<file path="config.mk">
export PLATFORM = asap7
export DESIGN_NAME = credit_packet_sender
export DESIGN_NICKNAME = d
export VERILOG_FILES = /design/src/rtl/credit_packet_sender_pkg.sv /design/src/rtl/credit_packet_sender_credit_counter.sv /design/src/rtl/credit_packet_sender.sv
export SDC_FILE = /design/constraint.sdc
export NUM_CORES = 1
export LEC_CHECK = 0
export BUFFER_PORTS_ARGS = -buffer_cell BUFx2_ASAP7_75t_R
export CORE_MARGIN = 1
export CORE_UTILIZATION = 52
export CORNER = BC
export DETAILED_ROUTE_END_ITERATION = 10
export GPL_TIMING_DRIVEN = 0
export PLACE_DENSITY = 0.83
export SETUP_SLACK_MARGIN = 50.0
export SYNTH_ARGS = -nofsm -noshare
export SYNTH_HDL_FRONTEND = slang
export SYNTH_HIERARCHICAL = 1
export SYNTH_MINIMUM_KEEP_SIZE = 0
export SYNTH_SLANG_ARGS = --single-unit
export TNS_END_PERCENT = 1
</file>
<file path="constraint.sdc">
# times in ps, capacitances in fF
create_clock -name clk -period 390 [get_ports clk]
set_input_delay 78 -clock clk [delete_from_list [all_inputs] [get_ports clk]]
set_output_delay 78 -clock clk [all_outputs]
set_load 1 [all_outputs]
</file>
<file path="src/rtl/credit_packet_sender_pkg.sv">
// Shared types and field layout for the credit-based packet sender.
package credit_packet_sender_pkg;

  localparam int unsigned TYPE_W = 2;
  localparam int unsigned ID_W   = 10;

  // Field positions, counted down from the flit MSB (DW-1).
  localparam int unsigned SID_MSB_OFS = TYPE_W;
  localparam int unsigned DST_MSB_OFS = TYPE_W + ID_W;

  typedef enum logic [TYPE_W-1:0] {
    FT_BODY = 2'b00,
    FT_HEAD = 2'b01,
    FT_TAIL = 2'b10
  } flit_type_t;

  typedef enum logic [1:0] {
    ST_IDLE,
    ST_BODY,
    ST_TAIL
  } state_t;

endpackage

</file>
<file path="src/rtl/credit_packet_sender_credit_counter.sv">
// Saturating credit counter: whole-packet reservation on start, +1 per credit return.
module credit_counter #(
  parameter int unsigned CREDITS = 16,
  parameter int unsigned PKT_LEN = 8,
  parameter int unsigned CW      = $clog2(CREDITS + 1)
) (
  input  logic          clk,
  input  logic          rst,
  input  logic          start,
  input  logic          credit_upd,
  output logic [CW-1:0] credit_cnt,
  output logic          credit_err
);

  localparam logic [CW:0] PKT_W = (CW + 1)'(PKT_LEN);
  localparam logic [CW:0] MAX_W = (CW + 1)'(CREDITS);

  logic [CW:0] sum;

  // Start and return in the same cycle are both applied; start is only issued with enough credits.
  always_comb begin
    sum = {1'b0, credit_cnt} - (start ? PKT_W : '0) + {{CW{1'b0}}, credit_upd};
  end

  // Counter register with saturation and sticky overflow flag.
  always_ff @(posedge clk) begin
    if (rst) begin
      credit_cnt <= CW'(CREDITS);
      credit_err <= 1'b0;
    end else if (sum > MAX_W) begin
      credit_cnt <= CW'(CREDITS);
      credit_err <= 1'b1;
    end else begin
      credit_cnt <= sum[CW-1:0];
    end
  end

endmodule

</file>
<file path="src/rtl/credit_packet_sender.sv">
// Packetizes a PE payload stream into HEAD/BODY/TAIL flits, gated by downstream credits.
module credit_packet_sender
  import credit_packet_sender_pkg::*;
#(
  parameter int unsigned     DW      = 32,
  parameter int unsigned     PKT_LEN = 8,
  parameter int unsigned     CREDITS = 16,
  parameter logic [ID_W-1:0] SID     = '0
) (
  input  logic                         clk,
  input  logic                         rst,
  input  logic                         valid_i_pe,
  input  logic [DW-3:0]                data_i_pe,
  input  logic [ID_W-1:0]              dst_i_pe,
  output logic                         ready_o_pe,
  output logic                         valid_o_nw,
  output logic [DW-1:0]                data_o_nw,
  input  logic                         ready_i_nw,
  input  logic                         credit_upd,
  output logic [$clog2(CREDITS+1)-1:0] credit_cnt,
  output logic [15:0]                  pkt_cnt,
  output logic                         credit_err
);

  localparam int unsigned CW = $clog2(CREDITS + 1);
  localparam int unsigned BW = $clog2(PKT_LEN);

  if (CREDITS < PKT_LEN) begin : g_chk_credits
    $error("credit_packet_sender: CREDITS must be >= PKT_LEN");
  end
  if (PKT_LEN < 3) begin : g_chk_len
    $error("credit_packet_sender: PKT_LEN must be >= 3");
  end

  state_t        state, state_next;
  logic [BW-1:0] body_cnt;
  logic          slot_free;
  logic          start, pe_hs, tail_load, last_body;
  logic [DW-1:0] load_flit;

  assign slot_free = ~valid_o_nw | ready_i_nw;
  assign last_body = (body_cnt == BW'(PKT_LEN - 3));

  credit_counter #(
    .CREDITS (CREDITS),
    .PKT_LEN (PKT_LEN),
    .CW      (CW)
  ) u_credit (
    .clk        (clk),
    .rst        (rst),
    .start      (start),
    .credit_upd (credit_upd),
    .credit_cnt (credit_cnt),
    .credit_err (credit_err)
  );

  // State register.
  always_ff @(posedge clk) begin
    if (rst) state <= ST_IDLE;
    else     state <= state_next;
  end

  // Next-state logic.
  always_comb begin
    state_next = state;
    unique case (state)
      ST_IDLE: if (start) state_next = ST_BODY;
      ST_BODY: if (pe_hs && last_body) state_next = ST_TAIL;
      ST_TAIL: if (tail_load) state_next = ST_IDLE;
      default: state_next = ST_IDLE;
    endcase
  end

  // Per-state handshakes and the flit to load into the output register.
  always_comb begin
    ready_o_pe = 1'b0;
    start      = 1'b0;
    pe_hs      = 1'b0;
    tail_load  = 1'b0;
    load_flit  = '0;
    unique case (state)
      ST_IDLE: begin
        start = valid_i_pe && (credit_cnt >= CW'(PKT_LEN)) && slot_free;
        load_flit[DW-1 -: TYPE_W]               = FT_HEAD;
        load_flit[DW-1-SID_MSB_OFS -: ID_W]     = SID;
        load_flit[DW-1-DST_MSB_OFS -: ID_W]     = dst_i_pe;
      end
      ST_BODY: begin
        ready_o_pe = slot_free;
        pe_hs      = valid_i_pe && slot_free;
        load_flit  = {FT_BODY, data_i_pe};
      end
      ST_TAIL: begin
        tail_load              = slot_free;
        load_flit[DW-1 -: TYPE_W] = FT_TAIL;
        load_flit[15:0]        = pkt_cnt;
      end
      default: ;
    endcase
  end

  // Output register: load when the slot is free, hold while stalled.
  always_ff @(posedge clk) begin
    if (rst) begin
      valid_o_nw <= 1'b0;
      data_o_nw  <= '0;
    end else if (slot_free) begin
      valid_o_nw <= start | pe_hs | tail_load;
      if (start | pe_hs | tail_load) data_o_nw <= load_flit;
    end
  end

  // Body word counter and completed-packet counter.
  always_ff @(posedge clk) begin
    if (rst) begin
      body_cnt <= '0;
      pkt_cnt  <= '0;
    end else begin
      if (start)          body_cnt <= '0;
      else if (pe_hs)     body_cnt <= body_cnt + BW'(1);
      if (tail_load)      pkt_cnt  <= pkt_cnt + 16'd1;
    end
  end

endmodule

</file>
# After elaboration in Yosys (flattened, before gate mapping)
# Cells that the tools add are included.
dict set report classes {
  n_addsub 4
  multipliers 0
  div 0
  magnitude_cmp 2
  n_eq_ne 6
  shifts 0
  n_mux 13
  n_bitwise 4
  n_reduce_logical 9
}
# cell count
set ops {}
lappend ops {{case mux 14 bit (2 select lines)} 1}
lappend ops {{case mux 10 bit (2 select lines)} 1}
lappend ops {{case mux 6 bit (3 select lines)} 1}
lappend ops {{adder 16 x 1 -> 16 bit (second input constant)} 1}
lappend ops {{adder 6 x 1 -> 6 bit} 1}
lappend ops {{greater-than comparator 6 x 5 -> 1 bit (second input constant)} 1}
lappend ops {{2-to-1 mux 2 bit} 3}
lappend ops {{inequality test 2 bit (second input constant)} 3}
lappend ops {{case mux 2 bit (3 select lines)} 1}
lappend ops {{subtractor 5 x 6 -> 6 bit} 1}
lappend ops {{greater-or-equal comparator 5 x 4 -> 1 bit (second input constant)} 1}
lappend ops {{logical AND 1 bit} 4}
lappend ops {{2-to-1 mux 1 bit} 4}
lappend ops {{2-to-1 mux 4 bit} 1}
lappend ops {{case mux 2 bit (2 select lines)} 1}
lappend ops {{OR reduction 2 bit} 2}
lappend ops {{adder 3 x 1 -> 3 bit (second input constant)} 1}
lappend ops {{== test 3 bit (second input constant)} 1}
lappend ops {{OR 1 bit} 3}
lappend ops {{AND reduction 3 bit} 1}
lappend ops {{== test 2 x 1 -> 1 bit (second input constant)} 1}
lappend ops {{== test 2 bit (second input constant)} 1}
lappend ops {{logical NOT 2 bit} 1}
lappend ops {{AND reduction 2 bit} 1}
lappend ops {{NOT 1 bit} 1}
dict set report totals {
  reg_bits 60
  latchBits 0
  ramBits 0
  mem_bits_ro 0
  inputBits 45
  out_inout_bits 56
  word_cells 45
  memories 0
}

# Depth between registers and ports, before layout
# Gate-level depths: netlist of the first run.
dict set report depth {
  word_depth 9
  mapped_depth 9
  ltp_nobuf 7
}

# Cells and area by module
# Netlist of the first run, hierarchy kept.
# mod instances cells_per_inst area_per_inst_um2 seq_area_each_um2
set modules_own_cells {}
lappend modules_own_cells {credit_packet_sender 1 339 43.550 15.746}
lappend modules_own_cells {credit_counter 1 45 5.555 1.750}

# Least setup slack after synthesis of the first run
# Ideal clock, no wire load.
dict set report synth_path {
  kind {input-to-reg}
  from {in ready_i_nw}
  to {reg u_credit.credit_cnt[2]}
  setup_time_ps 15.3
  t_arrival_ps 219.2
  required_time_ps 374.7
  path_slack_ps 155.4
  cell_stages 7
  path_buffers 1
  path_cell_list {OAI21x1 NOR3x1 BUFx6f NAND3x1 AO31x2 AND4x1 AND3x1}
}
dict set report synth_between {
  elab_chain_cells 8
}
# item line_no
set synth_lines {}
lappend synth_lines {{from (decl)} credit_packet_sender.sv:18} ;# input logic ready_i_nw,
lappend synth_lines {{OR 1 bit} credit_packet_sender.sv:41} ;# assign slot_free = ~valid_o_nw | ready_i_nw;
lappend synth_lines {{logical AND 1 bit} credit_packet_sender.sv:83} ;# start = valid_i_pe && (credit_cnt >= CW'(PKT_LEN)) && slot_free;
lappend synth_lines {{2-to-1 mux 1 bit} credit_packet_sender.sv:81} ;# unique case (state)
lappend synth_lines {{named net start} credit_packet_sender.sv:38} ;# logic start, pe_hs, tail_load, last_body;
lappend synth_lines {{2-to-1 mux 4 bit} credit_packet_sender_credit_counter.sv:22} ;# sum = {1'b0, credit_cnt} - (start ? PKT_W : '0) + {{CW{1'b0}}, credit_upd};
lappend synth_lines {{subtractor 5 x 6 -> 6 bit} credit_packet_sender_credit_counter.sv:22}
lappend synth_lines {{adder 6 x 1 -> 6 bit} credit_packet_sender_credit_counter.sv:22}
lappend synth_lines {{greater-than comparator 6 x 5 -> 1 bit} credit_packet_sender_credit_counter.sv:30} ;# end else if (sum > MAX_W) begin
lappend synth_lines {{OR reduction 2 bit (no source line)} n/a}
lappend synth_lines {{to (signal assigned)} credit_packet_sender_credit_counter.sv:28} ;# credit_cnt <= CW'(CREDITS);
lappend synth_lines {{to (signal assigned)} credit_packet_sender_credit_counter.sv:31} ;# credit_cnt <= CW'(CREDITS);
lappend synth_lines {{to (signal assigned)} credit_packet_sender_credit_counter.sv:34} ;# credit_cnt <= sum[CW-1:0];
lappend synth_lines {{to (decl)} credit_packet_sender_credit_counter.sv:11} ;# output logic [CW-1:0] credit_cnt,
# The timed path passes the listed nets, and every way through them passes these cells.
# A chain may end at the register's enable or synchronous reset.

# Final worst setup path of the first run
dict set report layout_path {
  from {reg state[1]}
  to {out ready_o_pe}
}
dict set report layout_between {
  elab_chain_cells 2
}
# item line_no
set layout_lines {}
lappend layout_lines {{from (decl)} credit_packet_sender.sv:35} ;# state_t state, state_next;
lappend layout_lines {{from (signal assigned)} credit_packet_sender.sv:60} ;# else state <= state_next;
lappend layout_lines {{== test 2 x 1 -> 1 bit} credit_packet_sender.sv:81}
lappend layout_lines {{2-to-1 mux 1 bit} credit_packet_sender.sv:81}
lappend layout_lines {{to (decl)} credit_packet_sender.sv:15} ;# output logic ready_o_pe,
# Every way passes these cells.

==> results of run 1 <==
metrics by stage:
| step | worst slack [ps] | utilization (%) | instance area (um2) | hold WS [ps] | cells |
|---|---|---|---|---|---|
| detailed placement | 125 | 63.9 | 58.4 | 46.1 | 553 |
| finish | 103 | 66.8 | 61.1 | 44.7 | 569 |
| global route | 94.6 | 66.8 | 61.1 | 41.4 | 569 |
| CTS | 103 | 66.8 | 61.1 | 43.3 | 569 |
| floorplan | 155 | - | 49.1 | 44.3 | 384 |
| global placement | 124 | 63.9 | 58.4 | 45.6 | 553 |
path summary, 6_finish.rpt:
check	startpoint	to	slack, ps	depth (start not counted)
worst max-delay path	state[1]	ready_o_pe	103	6
worst min-delay path	rst	u_credit/credit_err	45	2
worst max register to register	u_credit/credit_cnt[3]	u_credit/credit_cnt[1]	166	8
worst min register to register	data_o_nw[31]	data_o_nw[31]	47	3
cell families after synthesis:
kind of cell	Yosys count	synth area share, %
and+or+nand+nor	105	20.6
xor gates and xnor gates	6	1.96
buffers and inverters	98	12.1
DFF	60	35.6
AOI/OAI and AO/OA	115	29.7
sequential cells by signal, summed over array words and instances (netlist names):
signal,cells
body_cnt,3
data_o_nw,32
pkt_cnt,16
state,2
u_credit/credit_cnt,5
u_credit/credit_err,1
valid_o_nw,1
worst max-delay path: cells and delay by family, from the launching register on:
family,cells,cell delay [ps]
buffers and inverters,5,99
DFF,1,41
and+or+nand+nor,1,20
cells in the final DEF (no fill, tap or decap), types with 5 or more instances in the layout:
master    instances
AOI21x1           5
BUFx6f            7
AO31x2            5
AOI22x1          15
AOI211x1         16
NAND2x1           7
AND2x2           20
AO21x1           16
OA211x2           8
INVx1            65
AND5x1           12
AND3x1           15
OR3x1            11
OA21x2           39
OR2x2             5
BUFx2           125
XNOR2x2           5
DFFHQNx1         60
BUFx3             6
OR4x1            13
NOR2x1           12
cell type report:
| type | count | area, um2 | area share (%) |
|---|---|---|---|
| Inverter | 66 | 2.90 | 4.75 |
| Buffer | 32 | 3.02 | 4.94 |
| Multi-Input combinational cell | 226 | 25.7 | 42.1 |
| Clock inverter | 3 | 0.496 | 0.812 |
| Tap cell | 70 | 2.04 | 3.34 |
| Sequential cell | 60 | 17.5 | 28.7 |
| Clock buffer | 13 | 2.20 | 3.61 |
| Timing Repair Buffer | 99 | 7.22 | 11.8 |
where the power goes:
part | leakage, nW | total, W | switching (W) | internal [W]
Sequential | 9.77 | 0.000267 | 0.0000104 | 0.000256
Clock | 2.21 | 0.000256 | 0.0000996 | 0.000156
Combinational | 25.7 | 0.000164 | 0.0000790 | 0.0000853
Total | 37.7 | 0.000687 | 0.000189 | 0.000498
metal layers:
layer / track usage (%) / vias to the layer above
M7: 0 / -
M3: 19.1 / 231
M5: 4.26 / 0
M2: 20.2 / 1995
M4: 3.17 / 66
M6: 0 / 0
M1: - / 1555
==> flow_summary.ini, run 1 <==
[outcome]
outcome = finished, final reports clean

[layout]
antenna-diode-count = 0
layout.filler_cells = 526
area.growth.synth_to_final_pct = 24.3
post_route_cells_drive_above_1_share_pct = 46.7
layout.nets = 539

[floorplanning]
fp.dieArea_um2 = 137
fp.dieH_um = 11.7
design.portCount = 101
row_count = 35
die_w_um = 11.7
initial_core_util_pct = 53.8
core_region_um2 = 91.3

[sta]
max_slew_margin_pct = 79.6
setup_tns_ps = 0
least_margin_pin_slew_ps = 65.2
slew_violations = 0
rsz_0062_raised_after_global_routing = false
timing.final.crit_share_pct = 73.7
finalClockSkew_ps = 4.23
report.final.hold_viol_count = 0
setup-violations-final = 0
period_minus_slack_ps = 287
timing.fmax_mhz = 3480

[pwr]
cellPowerDensity_nw_per_um2 = 11200
p_leak_nw = 37.7
total_power_of_the_final_layout_w = 0.000687
max-vdd-ir-drop_uv = 5740

[global_route]
grt_remaining_overflow = 0
grt_pass1_vias = 3790
grt_first_pass_wirelength_um = 1700
largest_net_degree_at_the_start_of_global_routing = 13
grt_usage_pct = 9.57

[clocking]
clockRootBuffer = BUFx2
source_to_sink_clock_delay_at_the_later_pin_of_the_worst_skew_pair_ps = 47
cts_inserted_buffers = 9
tritoncts = built
cts_buffer_depth = 2
cts.reportedPaths.clkPinSlew_ps = 26
number_of_buffers_added_to_fix_hold_violations_after_cts = 0
total_clock_sinks = 60
htree_num_levels = 3
number_of_buffers_inserted_by_post_cts_setup_repair = 0
cts_repair_resize_count = 0

[detailed_routing]
m4_length_um = 107
route.antenna.remaining_nets = 0
detailroute.via_count = 3847
detail_route.wirelength.m2_um = 395
totalWireLength_um = 1060
m3_length_um = 504
tritonroute_pass_1_iters = 4
wl_per_instance_um = 1.87
initialDrtViolationCount = 90
post-route-drc-count = 0
top_signal_layer_used = M5
average_vias_per_placed_instance = 6.76

[critical_path]
path_cells = BUFx4f > BUFx4f > BUFx2 > BUFx2 > AND3x1 > BUFx2
worst-endpoint-arrival_ps = 209
timing_worst_setup_path_type = flop to output pin
endpoint_kind = output pin
timing.critical_path.slowest_cell_delay_ps = 41
critPathSlowestCell = DFFHQNx1
sort_of_element_at_the_start_of_the_critical_path = flop
worst-endpoint-required_ps = 312
cp_max_fo = 10
critical_path.most_common_cell = BUFx2

[yosys]
async_reset_ff_share_pct = 0
yosys_register_bits = 60
synth_area_per_cell_um2 = 0.128
netlist_area_um2 = 49.1
yosysMostFrequentCell = INVx1
synthDistinctLibCells = 33
yosys-top-cells-area = DFFHQNx1 36%, OA21x2 8.1%, INVx1 5.8%
synth.net_count = 429
synth.yosys.warnings = 33
cell_count_after_synthesis = 384
netlist.top_cell.by_area = DFFHQNx1
yosysSeqAreaShare_pct = 35.6
yosysTopAreaCellShare_pct = 35.6
synth_top_cells_by_count = 65 x INVx1, 60 x DFFHQNx1, 39 x OA21x2
primary_flip_flop_cell_chosen_by_synthesis_mapping = DFFHQNx1

[hold_path]
worst_hold_path_type = primary input to flop

[placement]
hpwlAfterDp_um = 826
gpl.final_weighted_congestion = 0.588
port_buffers = 99

[job]
drv.max_cap_violation_count = 0
(Power assumes the default switching activity.)
==> run 2, diff against run 1 <==
Clock period 390 ps to 299 ps, I/O delays scaled along.
==> flow_summary.ini, run 2 (same netlist as run 1, synthesis figures left out) <==
[layout]
final_design_area_no_fill_um2 = 61.7
post_route_cells_drive_above_1_share_pct = 47.1
layout.nets = 541
area.growth.synth_to_final_pct = 25.6
multiInputGateArea_um2 = 25.7
seqCellArea_um2 = 17.5
mostFrequentLayoutCell = BUFx2
antenna-diode-count = 0
regMostFlops = data_o_nw
reg.largest.list = data_o_nw (32), pkt_cnt (16), u_credit/credit_cnt (5)
layout.filler_cells = 514
layout_common_cells = 123 x BUFx2, 64 x INVx1, 60 x DFFHQNx1, 39 x OA21x2, 20 x AND2x2
largest_register_ffs = 32
final-instance-count-excl-fill = 571

[sta]
slew_violations = 0
max_slew_margin_pct = 79.8
rsz_0062_raised_after_global_routing = false
period_minus_slack_ps = 242
least_margin_pin_slew_ps = 64.7
finalClockSkew_ps = 4.12
finalWorstSetupSlack_ps = 56.9
timing.fmax_mhz = 4130
report.final.hold_viol_count = 0
setup_tns_ps = 0
setup-violations-final = 0
timing.final.crit_share_pct = 81.0

[clocking]
source_to_sink_clock_delay_at_the_later_pin_of_the_worst_skew_pair_ps = 47
cts.reportedPaths.clkPinSlew_ps = 26
htree_num_levels = 3
total_clock_sinks = 60
clockRootBuffer = BUFx2
cts_buffer_depth = 2
cts_inserted_buffers = 9
tritoncts = built

[detailed_routing]
totalWireLength_um = 1070
detailroute.via_count = 3916
tritonroute_pass_1_iters = 4
route.antenna.remaining_nets = 0
average_vias_per_placed_instance = 6.86
wl_per_instance_um = 1.88
post-route-drc-count = 0
initialDrtViolationCount = 106

[floorplanning]
fp.dieArea_um2 = 137
design.portCount = 101
initial_core_util_pct = 53.8
core_region_um2 = 91.3
die_w_um = 11.7
row_count = 35
fp.dieH_um = 11.7

[global_route]
grt_remaining_overflow = 0
largest_net_degree_at_the_start_of_global_routing = 13
grt_usage_pct = 9.57
grt_first_pass_wirelength_um = 1700
grt_pass1_vias = 3793

[critical_path]
timing_worst_setup_path_type = flop to output pin
critPathSlowestCell = DFFHQNx1
reg2reg_slack_ps = 75
r2r_end = u_credit/credit_cnt[1]
sort_of_element_at_the_start_of_the_critical_path = flop
ff2ff_path_depth = 8
regToRegStartpoint = u_credit/credit_cnt[3]
cp.buffers_inverters = 5
timing.critical_path.slowest_cell_delay_ps = 43
worst-endpoint-required_ps = 239
path_cells = BUFx6f > BUFx12f > BUFx12f > BUFx6f > AND3x1 > BUFx2
cp_max_fo = 10
family_with_the_most_delay_on_the_worst_path = buffers and inverters
endpoint_kind = output pin
worst-endpoint-arrival_ps = 182

[hold_path]
holdPathEnd = u_credit/credit_err
min-delay-start = rst
worst_hold_path.num_cells = 2
worst_hold_path_type = primary input to flop

[pwr]
max-vdd-ir-drop_uv = 7500
cellPowerDensity_nw_per_um2 = 14500
p_leak_nw = 39.3

[placement]
post_placement_cell_area_um2 = 58.4
port_buffers = 99
placed_cells = 553
hpwlAfterDp_um = 826
gpl.final_weighted_congestion = 0.588
preCtsSetupSlack_ps = 52.3

[outcome]
outcome = finished, final reports clean

[job]
drv.max_cap_violation_count = 0
[run 2: changes by cell type in the layout (fill, tap and decap cells not counted)]
cell | before | now
INVx1 | 65 | 64
BUFx3 | 6 | 8
BUFx2 | 125 | 123
INVx2 | 1 | 2
BUFx6f | 7 | 9
BUFx4f | 2 | 0
BUFx12f | 0 | 2
[run 2: timing repair]
action                                  CTS  global route
setup buffers                             0             2
hold endpoints to repair                  0             0
gates resized for setup                   8             3
endpoints found under the setup margin    1             1
hold buffers                              0             0
[run 2: power breakdown]
part           switching [W]  internal, W  total, W
sequential         0.0000136     0.000334  0.000348
clock               0.000131     0.000203  0.000334
combinational       0.000103     0.000111  0.000215
total               0.000248     0.000649  0.000897
[run 2: area by class of cell]
class	count	area share [%]
Timing Repair Buffer	101	12.0
Buffer	32	5.60
Clock inverter	3	0.804
Inverter	66	4.73
Multi-Input combinational cell	226	41.6
Sequential cell	60	28.4
Tap cell	70	3.31
Clock buffer	13	3.57
[run 2: worst max path at each step]
stage	from	end	slack [ps]	cells after the start
6_report	state[1]	ready_o_pe	57	6
3_3_place_gp	ready_i_nw	u_credit/credit_cnt[2]	51	8
4_1_cts	state[1]	ready_o_pe	50	6
3_5_place_dp	ready_i_nw	u_credit/credit_cnt[1]	52	8
5_1_grt	state[1]	ready_o_pe	50	6
2_1_floorplan	ready_i_nw	u_credit/credit_cnt[2]	83	7
[run 2: metal layers]
layer,routed length (um),track usage [%]
M7,0,0
M6,0,0
M5,57,4.26
M4,111,3.17
M3,513,19.1
M2,390,20.2
[run 2: worst reg2reg max path: stages (launching register included)]
cell and delay, ps:
DFFHQNx1 55, INVx1 18, NOR2x1 15, NOR3x1 20
BUFx6f 21, NAND3x1 15, AO31x2 22, AND4x1 30
AND3x1 21
[run 2: through the flow]
| step | util, % | hold slack, ps | total power [W] |
|---|---|---|---|
| 6_report | 67.5 | 26.3 | 0.000897 |
| 5_1_grt | 67.5 | 23.2 | 0.000918 |
| 4_1_cts | 67.1 | 25.1 | 0.000899 |
| 3_5_place_dp | 63.9 | 46.1 | 0.000575 |
| 3_3_place_gp | 63.9 | 45.6 | 0.000572 |
| 2_1_floorplan | - | 44.3 | 0.000521 |
==> run 3, diff against run 2 <==
Settings changed: CORE_UTILIZATION 52 to 49, PLACE_DENSITY 0.83 to 0.82.
Clock period 299 ps to 210 ps, I/O delays scaled along.
==> flow_summary.ini, run 3 (same netlist as run 1, synthesis figures left out) <==
[global_route]
largest_net_degree_at_the_start_of_global_routing = 12
grt_pass1_vias = 3876
grt_first_pass_wirelength_um = 1810
grt_remaining_overflow = 0
grt_usage_pct = 9.49

[sta]
period_minus_slack_ps = 212
max_slew_margin_pct = 78.9
least_margin_pin_slew_ps = 67.5
timing.fmax_mhz = 4720
report.final.hold_viol_count = 0
timing.final.crit_share_pct = 101
finalClockSkew_ps = 4.88
finalWorstSetupSlack_ps = -1.74
setup-violations-final = 3
hold_ws_ps = 7.10
setup_tns_ps = -4.13
rsz_0062_raised_after_global_routing = true
slew_violations = 0

[clocking]
htree_num_levels = 3
number_of_buffers_added_to_fix_hold_violations_after_cts = 0
tritoncts = built
cts.reportedPaths.clkPinSlew_ps = 26
cts_buffer_depth = 2
source_to_sink_clock_delay_at_the_later_pin_of_the_worst_skew_pair_ps = 48
clockRootBuffer = BUFx2
cts_inserted_buffers = 9
total_clock_sinks = 60

[hold_path]
min-delay-start = rst
worst_hold_path_type = primary input to flop
holdPathEnd = u_credit/credit_err
worst_hold_path.num_cells = 2

[floorplanning]
fp.dieArea_um2 = 144
die_w_um = 12.0
row_count = 36
core_region_um2 = 96.6
initial_core_util_pct = 50.8
design.portCount = 101
fp.dieH_um = 12.0

[detailed_routing]
wl_per_instance_um = 1.93
route.antenna.remaining_nets = 0
totalWireLength_um = 1120
tritonroute_pass_1_iters = 4
detailroute.via_count = 3935
average_vias_per_placed_instance = 6.77
post-route-drc-count = 0
initialDrtViolationCount = 93

[pwr]
switchingPower_w = 0.000353
pwr-share-clk_pct = 29.9
switching_share_pct = 29.8
share_comb_of_total_power_pct = 28.1
cellPowerDensity_nw_per_um2 = 18600
power.share.sequential_pct = 41.9
total_power_of_the_final_layout_w = 0.00118
p_leak_nw = 43.1
power.internal_w = 0.000831
max-vdd-ir-drop_uv = 8940

[critical_path]
r2r_end = u_credit/credit_cnt[2]
worst-endpoint-required_ps = 168
worst-endpoint-arrival_ps = 170
endpoint_kind = output pin
cp_max_fo = 2
reg2reg_slack_ps = -1
timing_worst_setup_path_type = flop to output pin
regToRegStartpoint = state[1]
sort_of_element_at_the_start_of_the_critical_path = flop
ff2ff_path_depth = 9

[layout]
layout.nets = 549
seqCellArea_um2 = 17.6
multiInputGateArea_um2 = 26.1
post_route_cells_drive_above_1_share_pct = 53.8
layout.filler_cells = 481
area.growth.synth_to_final_pct = 29.7
reg.largest.list = data_o_nw (32), pkt_cnt (16), u_credit/credit_cnt (5)
regMostFlops = data_o_nw
mostFrequentLayoutCell = BUFx2
antenna-diode-count = 0
largest_register_ffs = 32
layout_common_cells = 93 x BUFx2, 56 x DFFHQNx1, 44 x INVx1, 39 x OA21x2, 34 x BUFx3

[placement]
hpwlAfterDp_um = 827
preCtsSetupSlack_ps = -18.7
port_buffers = 99
gpl.final_weighted_congestion = 0.566

[outcome]
outcome = complete, but fails checks
violations = setup timing

[job]
drv.max_cap_violation_count = 0
[run 3: layout make-up]
type | instances | area share, %
tap | 72 | 3.30
timing repair buffer | 109 | 13.5
sequential | 60 | 27.6
clock buffer | 12 | 2.27
buffer | 32 | 6.66
inverter | 66 | 5.20
clock inverter | 4 | 0.504
multi-input combinational | 226 | 41.0
[run 3: worst max-delay path: stages, from the launching register on]
cell and delay (ps):
DFFHQNx1 42, BUFx6f 15, BUFx12f 12, BUFx12f 11, BUFx12f 11, AND3x1 17, BUFx3 13
[run 3: worst max path at each step]
stage,slack [ps],from,depth (start not counted),endpoint
finish,-2,state[1],6,ready_o_pe
global route,-8,state[1],6,ready_o_pe
CTS,-0.8,state[1],6,ready_o_pe
detailed placement,-19,ready_i_nw,8,u_credit/credit_cnt[1]
global placement,-18,ready_i_nw,8,u_credit/credit_cnt[2]
floorplan,7,u_credit/credit_cnt[3],8,u_credit/credit_cnt[2]
[run 3: power by group through the flow]
stage                     clock [W]  sequential [W]  combinational [W]
after floorplan                   0        0.000511           0.000231
after global placement            0        0.000513           0.000303
after detailed placement          0        0.000513           0.000306
after CTS                  0.000355        0.000496           0.000331
after global routing       0.000368        0.000499           0.000347
final                      0.000354        0.000496           0.000333
[run 3: metal layers]
layer / routed length (um) / part of all wire (%) / global-route usage (%) / up-vias
M4: 102 / 9.1 / 2.42 / 59
M3: 528 / 47 / 18.5 / 261
M6: 0 / 0 / 0 / 0
M2: 432 / 39 / 21.5 / 2040
M7: 0 / 0 / 0 / -
M5: 55 / 4.9 / 4.07 / 0
M1: - / - / - / 1575
[run 3: what timing repair did]
| item | CTS | global route |
|---|---|---|
| pin swaps | 19 | 15 |
| endpoints found under the setup margin | 79 | 84 |
| setup buffers | 9 | 1 |
| gates resized for setup | 83 | 11 |
[run 3: per-stage QoR]
step | util (%) | instances | instance area [um2]
final | 65.9 | 581 | 63.7
after detailed placement | 60.5 | 555 | 58.5
after global routing | 65.9 | 581 | 63.7
after CTS | 65.5 | 580 | 63.2
after global placement | 60.5 | 555 | 58.5
after floorplan | - | 384 | 49.1
